==> src/rtl/prince_round_ctrl_if.sv <==
// rtl/prince_round_ctrl_if.sv - handshake and datapath-control bundle for the PRINCE round sequencer
interface prince_round_ctrl_if #(
    parameter int RC_W = 4
);
    logic            in_valid;
    logic            in_ready;
    logic            decrypt;
    logic            out_valid;
    logic            out_ready;
    logic            dp_load;
    logic            dp_en;
    logic [1:0]      dp_phase;
    logic            dp_final;
    logic [RC_W-1:0] rc_idx;
    logic            key_alpha;
    logic            busy;

    // Producer/consumer side: offers blocks, takes results, watches the controls.
    modport master (
        output in_valid,
        output decrypt,
        output out_ready,
        input  in_ready,
        input  out_valid,
        input  dp_load,
        input  dp_en,
        input  dp_phase,
        input  dp_final,
        input  rc_idx,
        input  key_alpha,
        input  busy
    );

    // Controller side: sequences the shared round datapath.
    modport slave (
        input  in_valid,
        input  decrypt,
        input  out_ready,
        output in_ready,
        output out_valid,
        output dp_load,
        output dp_en,
        output dp_phase,
        output dp_final,
        output rc_idx,
        output key_alpha,
        output busy
    );
endinterface

==> src/rtl/prince_round_ctrl.sv <==
// rtl/prince_round_ctrl.sv - one-round-per-cycle PRINCE round sequencer (option macro: PRINCE_BACK2BACK_EN)
module prince_round_ctrl #(
    parameter int HALF_ROUNDS = 5,
    parameter int RC_W        = 4
) (
    input  logic                 clk,
    input  logic                 rst,
    prince_round_ctrl_if.slave   bus
);

    typedef enum logic [2:0] {
        S_IDLE = 3'd0,
        S_FWD  = 3'd1,
        S_MID  = 3'd2,
        S_INV  = 3'd3,
        S_FIN  = 3'd4,
        S_DONE = 3'd5
    } state_t;

    localparam logic [RC_W-1:0] RC_ONE      = RC_W'(1);
    localparam logic [RC_W-1:0] RC_HALF     = RC_W'(HALF_ROUNDS);
    localparam logic [RC_W-1:0] RC_INV_FIRST = RC_W'(HALF_ROUNDS + 1);
    localparam logic [RC_W-1:0] RC_INV_LAST = RC_W'(2 * HALF_ROUNDS);
    localparam logic [RC_W-1:0] RC_FINAL    = RC_W'(2 * HALF_ROUNDS + 1);

    state_t          state;
    state_t          state_nx;
    logic [RC_W-1:0] cnt;
    logic [RC_W-1:0] cnt_nx;
    logic            alpha_q;
    logic            alpha_nx;
    logic            accept;

    logic            in_ready_c;
    logic            out_valid_c;
    logic            dp_load_c;
    logic            dp_en_c;
    logic [1:0]      dp_phase_c;
    logic            dp_final_c;
    logic [RC_W-1:0] rc_idx_c;

    // State, round counter and latched mode; reset aborts any block in flight.
    always_ff @(posedge clk or posedge rst) begin
        if (rst) begin
            state   <= S_IDLE;
            cnt     <= '0;
            alpha_q <= 1'b0;
        end else begin
            state   <= state_nx;
            cnt     <= cnt_nx;
            alpha_q <= alpha_nx;
        end
    end

    // Next-state and datapath controls decoded from the current state and counter.
    always_comb begin
        state_nx    = state;
        cnt_nx      = cnt;
        alpha_nx    = alpha_q;
        accept      = 1'b0;
        in_ready_c  = 1'b0;
        out_valid_c = 1'b0;
        dp_load_c   = 1'b0;
        dp_en_c     = 1'b0;
        dp_phase_c  = 2'b00;
        dp_final_c  = 1'b0;
        rc_idx_c    = '0;

        case (state)
            S_IDLE: begin
                in_ready_c = 1'b1;
                // A block offered while reset is still high is not taken.
                if (bus.in_valid && !rst) begin
                    accept = 1'b1;
                end
            end
            S_FWD: begin
                dp_en_c    = 1'b1;
                dp_phase_c = 2'b01;
                rc_idx_c   = cnt;
                if (cnt == RC_HALF) begin
                    state_nx = S_MID;
                end else begin
                    cnt_nx = cnt + RC_ONE;
                end
            end
            S_MID: begin
                // The middle layer uses no round constant.
                dp_en_c    = 1'b1;
                dp_phase_c = 2'b10;
                state_nx   = S_INV;
                cnt_nx     = RC_INV_FIRST;
            end
            S_INV: begin
                dp_en_c    = 1'b1;
                dp_phase_c = 2'b11;
                rc_idx_c   = cnt;
                if (cnt == RC_INV_LAST) begin
                    state_nx = S_FIN;
                end else begin
                    cnt_nx = cnt + RC_ONE;
                end
            end
            S_FIN: begin
                dp_en_c    = 1'b1;
                dp_final_c = 1'b1;
                dp_phase_c = 2'b11;
                rc_idx_c   = RC_FINAL;
                state_nx   = S_DONE;
            end
            S_DONE: begin
                // Result is held with dp_en low until the consumer takes it.
                out_valid_c = 1'b1;
`ifdef PRINCE_BACK2BACK_EN
                in_ready_c = bus.out_ready;
                if (bus.out_ready) begin
                    if (bus.in_valid && !rst) begin
                        accept = 1'b1;
                    end else begin
                        state_nx = S_IDLE;
                        cnt_nx   = '0;
                    end
                end
`else
                if (bus.out_ready) begin
                    state_nx = S_IDLE;
                    cnt_nx   = '0;
                end
`endif
            end
            default: begin
                state_nx = S_IDLE;
                cnt_nx   = '0;
            end
        endcase

        // Accepting loads the input with whitening and latches the mode for the block.
        if (accept) begin
            dp_load_c  = 1'b1;
            dp_phase_c = 2'b00;
            rc_idx_c   = '0;
            alpha_nx   = bus.decrypt;
            state_nx   = S_FWD;
            cnt_nx     = RC_ONE;
        end
    end

    assign bus.in_ready  = in_ready_c;
    assign bus.out_valid = out_valid_c;
    assign bus.dp_load   = dp_load_c;
    assign bus.dp_en     = dp_en_c;
    assign bus.dp_phase  = dp_phase_c;
    assign bus.dp_final  = dp_final_c;
    assign bus.rc_idx    = rc_idx_c;
    assign bus.key_alpha = alpha_q;
    assign bus.busy      = (state != S_IDLE);

endmodule

==> src/flat_wrapper.sv <==
// flat-port wrapper written by rule: the top's interface ports become plain ports
module prince_round_ctrl_flat 
#(
    parameter int HALF_ROUNDS = 5,
    parameter int RC_W        = 4
)
  (clk, rst, bus_in_valid, bus_decrypt, bus_out_ready, bus_in_ready, bus_out_valid, bus_dp_load, bus_dp_en, bus_dp_phase, bus_dp_final, bus_rc_idx, bus_key_alpha, bus_busy);
  prince_round_ctrl_if #(.RC_W(RC_W)) bus_i ();
  input  logic clk;
  input  logic rst;
  input wire logic [$bits(bus_i.in_valid)-1:0] bus_in_valid;
  input wire logic [$bits(bus_i.decrypt)-1:0] bus_decrypt;
  input wire logic [$bits(bus_i.out_ready)-1:0] bus_out_ready;
  output wire logic [$bits(bus_i.in_ready)-1:0] bus_in_ready;
  output wire logic [$bits(bus_i.out_valid)-1:0] bus_out_valid;
  output wire logic [$bits(bus_i.dp_load)-1:0] bus_dp_load;
  output wire logic [$bits(bus_i.dp_en)-1:0] bus_dp_en;
  output wire logic [$bits(bus_i.dp_phase)-1:0] bus_dp_phase;
  output wire logic [$bits(bus_i.dp_final)-1:0] bus_dp_final;
  output wire logic [$bits(bus_i.rc_idx)-1:0] bus_rc_idx;
  output wire logic [$bits(bus_i.key_alpha)-1:0] bus_key_alpha;
  output wire logic [$bits(bus_i.busy)-1:0] bus_busy;
  assign bus_i.in_valid = bus_in_valid;
  assign bus_i.decrypt = bus_decrypt;
  assign bus_i.out_ready = bus_out_ready;
  assign bus_in_ready = bus_i.in_ready;
  assign bus_out_valid = bus_i.out_valid;
  assign bus_dp_load = bus_i.dp_load;
  assign bus_dp_en = bus_i.dp_en;
  assign bus_dp_phase = bus_i.dp_phase;
  assign bus_dp_final = bus_i.dp_final;
  assign bus_rc_idx = bus_i.rc_idx;
  assign bus_key_alpha = bus_i.key_alpha;
  assign bus_busy = bus_i.busy;
  prince_round_ctrl #(.HALF_ROUNDS(HALF_ROUNDS), .RC_W(RC_W)) u_core (.clk(clk), .rst(rst), .bus(bus_i));
endmodule
==> config.mk <==
export PLATFORM = ihp-sg13g2
export DESIGN_NAME = prince_round_ctrl_flat
export DESIGN_NICKNAME = d
export VERILOG_FILES = /design/src/rtl/prince_round_ctrl_if.sv /design/src/rtl/prince_round_ctrl.sv /design/src/flat_wrapper.sv
export SDC_FILE = /design/constraint.sdc
export NUM_CORES = 1
export LEC_CHECK = 0
export BUFFER_PORTS_ARGS = -buffer_cell sg13g2_buf_2
export CELL_PAD_IN_SITES_DETAIL_PLACEMENT = 1
export CELL_PAD_IN_SITES_GLOBAL_PLACEMENT = 2
export CORE_MARGIN = 35
export CORE_UTILIZATION = 25
export CTS_CLUSTER_DIAMETER = 60
export DETAILED_ROUTE_END_ITERATION = 6
export PLACE_DENSITY_LB_ADDON = 0.1
export SYNTH_ARGS = -nofsm -noshare
export SYNTH_HDL_FRONTEND = slang
export SYNTH_SLANG_ARGS = --single-unit
==> constraint.sdc <==
create_clock -name clk -period 1.1 [get_ports clk]
set_input_delay 0.055 -clock clk [delete_from_list [all_inputs] [get_ports clk]]
set_output_delay 0.055 -clock clk [all_outputs]
set_load 0.02 [all_outputs]
==> flow_metrics.py, run 1 <==
metrics = {
    "die": {
        "core_um2": 4010,
        "row_count": 16,
        "dieArea_um2": 18600,
        "die_width_um": 136,
        "die_h_um": 136,
        "tapCellCount": 0,
        "io_pins": 18,
        "start_util_pct": 27.5,
    },
    "pwr": {
        "peakVddDrop_uv": 4820,
        "powerDensity_nw_per_um2": 1120,
        "finalPower_mw": 1.42,
        "power_leakage_nw": 166,
    },
    "final_layout": {
        "stdcell_area_um2": 1270,
        "area_growth_pct": 15.0,
        "layout-drive-gt1-share_pct": 27.7,
        "nets": 108,
        "diodes": 0,
        "n_fill_cell": 310,
    },
    "timing": {
        "min_period_over_period_pct": 93.5,
        "post-route-min-period_ns": 1.03,
        "finalHoldViolCount": 0,
        "setup_viol": 0,
        "maxSlewViolCount": 0,
        "fin_tns_setup_ns": 0,
        "tightest_slew_ns": 0.241,
        "max_freq_mhz": 972,
        "slew_headroom_pct": 90.4,
        "whs_ns": 0.0860,
        "skew_ns": 0.00503,
        "fanout_violations": 0,
        "rsz0062_at_grt": "no",
    },
    "drt": {
        "drt-total-wl_um": 2720,
        "drtPass1Iterations": 4,
        "dr.first_iter.drc_count": 15,
        "num_vias": 568,
        "drtAntennaViolNets": 0,
        "wl_per_cell_um": 26.9,
        "drc": 0,
        "via_per_inst": 5.62,
    },
    "setup_path": {
        "critical-path-top-delay-family": "simple AND/OR/NAND/NOR gates",
        "rr_endpoint": "u_core.cnt[1]$_DFFE_PP0P_",
        "path_max_fanout": 8,
        "cp.depth": 6,
        "reg2reg_from": "u_core.state[0]$_DFFE_PP0P_",
        "required_ns": 1.14,
        "rrSetupSlack_ns": 0.07,
        "cp_slowest_cell": "dfrbpq_2",
        "critPathLaunchType": "flip-flop",
        "crit_arrival_ns": 1.06,
        "end_kind": "flip-flop",
        "worstSetupPathType": "flip-flop to flip-flop",
        "critPathBufInv": 1,
        "critical_path.cell_chain": "buf_2 -> nor2_1 -> and2_1 -> nor4_1 -> a21oi_1 -> nand2_1",
        "max_stage_delay_ns": 0.24,
        "reg2regPathDepth": 6,
    },
    "place": {
        "hpwl_um": 2230,
        "place_area_um2": 1230,
        "gp_congestion": 0.502,
        "numPortBuffers": 17,
    },
    "synth": {
        "yosysTopAreaCellShare_pct": 35.6,
        "yosys_warnings": 1,
        "yosysUniqueCellTypes": 23,
        "ys.flop_type": "dfrbpq_1",
        "yosysMostFrequentCell": "nand2b_1",
        "seq_area_frac_synth_pct": 35.6,
        "synth-seq-cells": 8,
        "syn_nets": 83,
        "synth.area.top_cells": "dfrbpq_1 (36%), nand2b_1 (9.1%), buf_8 (6.4%), nor2_1 (5.9%), nand2_1 (4.6%)",
        "synth_common_cells": "nand2b_1 (11), nor2_1 (9), dfrbpq_1 (8)",
        "netlist_area_um2": 1100,
        "syn-instance-count": 78,
        "synth_area_leader_cell": "dfrbpq_1",
        "synth.avg_cell_area_um2": 14.1,
    },
    "global_route": {
        "grt_first_pass_wirelength_um": 4100,
        "grt_pass1_vias": 626,
        "grt_antenna_before_repair": 0,
        "grt_usage_pct": 2.09,
        "grt_start_max_net_pins": 9,
        "grt_overflow": 0,
    },
    "cts": {
        "cts.sinks": 8,
        "clk_latency_ns": 0.15,
        "path_clk_slew_ns": 0.05,
        "cts_setup_buffers": 0,
        "cts_max_path_buffers": 2,
        "clock-root-buffer": "buf_2",
        "numCtsBuffers": 3,
        "htree_levels": 1,
        "cts_tree": "built",
    },
    "worst_hold_path": {
        "worstHoldStart": "bus_decrypt",
        "hold_end": "u_core.bus.key_alpha$_DFFE_PP0P_",
        "hp-class": "input pin to flip-flop",
        "hold_depth": 2,
    },
    "outcome": {
        "status": "finished, final reports clean",
    },
    "job": {
        "cap_violations": 0,
    },
}
-- layer usage --
layer / global-route usage [%] / vias up / routed length [µm]
Metal5: 0 / - / 0
Metal4: 0 / 0 / 7
Metal3: 3.82 / 2 / 1340
Metal2: 4.60 / 250 / 1370
Metal1: - / 316 / -
-- cells by family (layout without fill, tap and decap cells) --
kind of cell / count (synthesis) / after routing / share of synthesized area [%]
AO/OA/AOI/OAI: 14 / 14 / 13.5
XOR/XNOR: 1 / 1 / 1.32
buffers and inverters: 7 / 30 / 8.40
flip-flops: 8 / 8 / 35.6
multiplexers: 2 / 2 / 3.30
AND/OR/NAND/NOR: 46 / 46 / 37.9
-- cells in the final DEF (no fill, tap or decap), drive strengths merged --
master,netlist,routed
nand2b,12,12
a21oi,5,5
or2,2,2
inv,4,4
xnor2,1,1
nor2,9,9
nand3b,1,1
nand3,4,4
nor3,4,4
o21ai,3,3
nand2,7,7
buf,3,26
a221oi,1,1
dfrbpq,8,8
a22oi,1,1
and2,2,2
mux2,2,2
nor4,2,2
nor2b,3,3
a21o,4,4
-- per-stage QoR --
| step | instances | util (%) | setup WS (ns) |
|---|---|---|---|
| after floorplan | 78 | - | 0.205 |
| after global placement | 98 | 30.7 | 0.118 |
| after detailed placement | 98 | 30.7 | 0.0970 |
| after CTS | 101 | 31.4 | 0.00516 |
| after global routing | 101 | 31.6 | 0.0214 |
| final | 101 | 31.6 | 0.0710 |
-- report_power, final --
group,switching (mW),internal [mW]
Combinational,0.334,0.292
Sequential,0.113,0.556
Clock,0.0656,0.0540
Total,0.513,0.902
-- cell type report --
type                            instances  area, µm²  share of cell area (%)
Sequential cell                         8        394                    31.1
Inverter                                4       21.8                    1.72
Multi-Input combinational cell         63        624                    49.3
Timing Repair Buffer                   23        200                    15.8
Clock buffer                            3       27.2                    2.15
-- how the worst max path moves through the flow --
stage / startpoint / end / slack (ns)
after global placement: u_core.state[1]$_DFFE_PP0P_ / u_core.cnt[2]$_DFFE_PP0P_ / 0.12
after floorplan: u_core.state[0]$_DFFE_PP0P_ / u_core.cnt[0]$_DFFE_PP0P_ / 0.21
after detailed placement: u_core.state[0]$_DFFE_PP0P_ / u_core.cnt[1]$_DFFE_PP0P_ / 0.1
after CTS: u_core.state[0]$_DFFE_PP0P_ / bus_rc_idx[1] / 0.005
after global routing: u_core.state[1]$_DFFE_PP0P_ / u_core.cnt[3]$_DFFE_PP0P_ / 0.02
final: u_core.state[0]$_DFFE_PP0P_ / u_core.cnt[1]$_DFFE_PP0P_ / 0.07
-- what timing repair did --
action,in CTS,in global routing
resized for setup,0,3
hold buffers,0,0
endpoints found under the setup margin,0,7
-- state kept, by name, summed over array words and instances, names as in the netlist --
register,cells
u_core.cnt,4
u_core.state,3
u_core.bus.key_alpha,1
No activity file was read; power rests on OpenSTA's default activity.
==> run 2: changes to the inputs <==
--- a/config.mk
+++ b/config.mk
@@ -5,6 +5,7 @@
 export SDC_FILE = /design/constraint.sdc
 export NUM_CORES = 1
 export LEC_CHECK = 0
+export ABC_AREA = 1
 export BUFFER_PORTS_ARGS = -buffer_cell sg13g2_buf_2
 export CELL_PAD_IN_SITES_DETAIL_PLACEMENT = 1
 export CELL_PAD_IN_SITES_GLOBAL_PLACEMENT = 2
==> constraint.sdc (replaced) <==
create_clock -name clk -period 1.2 [get_ports clk]
set_input_delay 0.06 -clock clk [delete_from_list [all_inputs] [get_ports clk]]
set_output_delay 0.06 -clock clk [all_outputs]
set_load 0.02 [all_outputs]
==> flow_metrics.py, run 2 <==
metrics = {
    "timing": {
        "tightest_slew_ns": 0.225,
        "max_freq_mhz": 954,
        "finalHoldViolCount": 0,
        "fin_tns_setup_ns": 0,
        "min_period_over_period_pct": 87.4,
        "post-route-min-period_ns": 1.05,
        "fanout_violations": 0,
        "skew_ns": 0.00278,
        "slew_headroom_pct": 91.0,
        "maxSlewViolCount": 0,
        "setup_viol": 0,
        "rsz0062_at_grt": "no",
    },
    "setup_path": {
        "critical-path-top-delay-family": "simple AND/OR/NAND/NOR gates",
        "critical_path.cell_chain": "inv_1 -> nor2_1 -> nand2_1 -> nor2_1 -> nor2_1 -> nand3_1 -> nand2_1 -> nand2_1",
        "critPathBufInv": 1,
        "path_max_fanout": 6,
        "crit_arrival_ns": 1.09,
        "worstSetupPathType": "flip-flop to flip-flop",
        "max_stage_delay_ns": 0.25,
        "critPathLaunchType": "flip-flop",
        "cp_slowest_cell": "dfrbpq_1",
        "end_kind": "flip-flop",
        "required_ns": 1.24,
    },
    "final_layout": {
        "n_fill_cell": 327,
        "top_register": "u_core.cnt",
        "final_util_pct": 33.0,
        "diodes": 0,
        "final_cell_mix": "nand2_1 (35), buf_2 (20), inv_1 (14), nor2_1 (14)",
        "largest_register_ffs": 4,
        "layout_commonest_cell": "nand2_1",
        "layout-drive-gt1-share_pct": 18.5,
        "nets": 131,
        "area_growth_pct": 18.8,
    },
    "die": {
        "io_pins": 18,
        "row_count": 16,
        "start_util_pct": 27.7,
        "die_width_um": 137,
        "die_h_um": 137,
        "core_um2": 4040,
        "dieArea_um2": 18700,
        "tapCellCount": 0,
    },
    "synth": {
        "synth-seq-cells": 8,
        "synth-simple-area-share_pct": 49.3,
        "synth_comb_area_leader": "simple AND/OR/NAND/NOR gates",
        "ys.flop_type": "dfrbpq_1",
        "synthMuxAreaShare_pct": 1.62,
        "synth_common_cells": "nand2_1 (35), inv_1 (14), nor2_1 (14)",
        "synth-compound-area-share_pct": 5.67,
        "yosysUniqueCellTypes": 14,
        "synth_area_leader_cell": "dfrbpq_1",
        "yosys_warnings": 1,
        "syn-instance-count": 100,
        "seq_area_frac_synth_pct": 35.0,
        "yosysMostFrequentCell": "nand2_1",
        "synth.avg_cell_area_um2": 11.2,
        "synth.area.top_cells": "dfrbpq_1 (35%), nand2_1 (23%), nor2_1 (9.1%), inv_1 (6.8%), nand3_1 (6.5%)",
        "yosysTopAreaCellShare_pct": 35.0,
        "netlist_area_um2": 1120,
        "syn_nets": 105,
        "synthXorXnorAreaFrac_pct": 0,
    },
    "pwr": {
        "power.internal_uw": 855,
        "switching_share_pct": 42.8,
        "clock_power_share_pct": 7.1,
        "netSwitchingPower_uw": 640,
        "finalPower_mw": 1.49,
        "p_comb_share_pct": 52.0,
        "powerDensity_nw_per_um2": 1120,
        "pwr-share-seq_pct": 40.9,
        "power_leakage_nw": 160,
        "peakVddDrop_uv": 7170,
    },
    "cts": {
        "clk_latency_ns": 0.15,
        "path_clk_slew_ns": 0.05,
        "cts_max_path_buffers": 2,
        "clock-root-buffer": "buf_2",
        "cts.sinks": 8,
        "hold_buffers": 0,
        "numCtsBuffers": 3,
        "htree_levels": 1,
        "cts_tree": "built",
    },
    "drt": {
        "drtAntennaViolNets": 0,
        "num_vias": 680,
        "via_per_inst": 5.48,
        "drc": 0,
        "wl_per_cell_um": 24.6,
        "dr.first_iter.drc_count": 24,
        "drtPass1Iterations": 4,
        "drt-total-wl_um": 3050,
    },
    "outcome": {
        "status": "finished, final reports clean",
    },
    "global_route": {
        "grt_pass1_vias": 761,
        "grt_start_max_net_pins": 9,
        "grtUsagemetal3_pct": 4.07,
        "grt_antenna_before_repair": 0,
        "use_metal2_pct": 4.83,
        "grt_overflow": 0,
        "grt_usage_pct": 2.21,
        "grt_first_pass_wirelength_um": 4720,
        "use_metal4_pct": 0,
        "busiest_layer": "Metal2",
    },
    "place": {
        "gp_congestion": 0.495,
        "numPortBuffers": 17,
        "hpwl_um": 2550,
    },
    "job": {
        "cap_violations": 0,
    },
    "worst_hold_path": {
        "hp-class": "input pin to flip-flop",
    },
}
## run 2: timing repair
item / 4_1_cts / 5_1_grt
setup buffers: 0 / 2
resized for setup: 0 / 0
setup endpoints to repair: 0 / 4
## run 2: power groups by stage
stage / registers (mW) / logic, mW / clock network, mW
after floorplan: 0.602 / 0.511 / 0
after global placement: 0.617 / 0.804 / 0
after detailed placement: 0.619 / 0.798 / 0
after CTS: 0.613 / 0.805 / 0.109
after global routing: 0.623 / 0.884 / 0.124
final: 0.612 / 0.777 / 0.106
## run 2: per-layer routing
metal   routed length, µm  vias up
Metal1                  -      372
Metal2               1510      304
Metal3               1530        4
Metal4                  7        0
Metal5                  0        -
## run 2: cell type report
type | instances | area [µm²] | share of cell area, %
sequential | 8 | 392 | 29.5
clock buffer | 3 | 27.2 | 2.05
multi-input combinational | 77 | 633 | 47.6
inverter | 15 | 94.3 | 7.09
timing repair buffer | 21 | 183 | 13.8
## run 2: worst register-to-register path, stage delays in order (launching register included)
cell,delay (ns)
dfrbpq_1,0.25
inv_1,0.06
nor2_1,0.18
nand2_1,0.12
nor2_1,0.08
nor2_1,0.04
nand3_1,0.09
nand2_1,0.07
nand2_1,0.04
## run 2: kinds of logic (layout without fill, tap and decap cells)
family / count (synthesis) / in the layout
AND/OR/NAND/NOR: 69 / 69
multiplexers: 1 / 1
flip-flops: 8 / 8
AO/OA/AOI/OAI: 7 / 7
buffers and inverters: 15 / 39
## run 2: path summary, 6_finish.rpt
check                      cells past startpoint  slack [ns]                              from                               end
max                                            8        0.15       u_core.state[0]$_DFFE_PP0P_         u_core.cnt[2]$_DFFE_PP0P_
min                                            2        0.09                       bus_decrypt  u_core.bus.key_alpha$_DFFE_PP0P_
max reg2reg                                    8        0.15       u_core.state[0]$_DFFE_PP0P_         u_core.cnt[2]$_DFFE_PP0P_
min reg2reg                                    1        0.33  u_core.bus.key_alpha$_DFFE_PP0P_  u_core.bus.key_alpha$_DFFE_PP0P_
max in group asynchronous                      3        0.79                               rst         u_core.cnt[0]$_DFFE_PP0P_
min in group asynchronous                      3        0.38                               rst  u_core.bus.key_alpha$_DFFE_PP0P_
## run 2: stage by stage
step	cell area, µm²	instances	hold WS (ns)	setup slack [ns]
floorplan	1120	100	0.191	0.162
global placement	1290	119	0.257	0.171
detailed placement	1290	119	0.257	0.124
CTS	1320	122	0.0930	0.112
global route	1330	124	0.0811	0.0340
finish	1330	124	0.0941	0.152
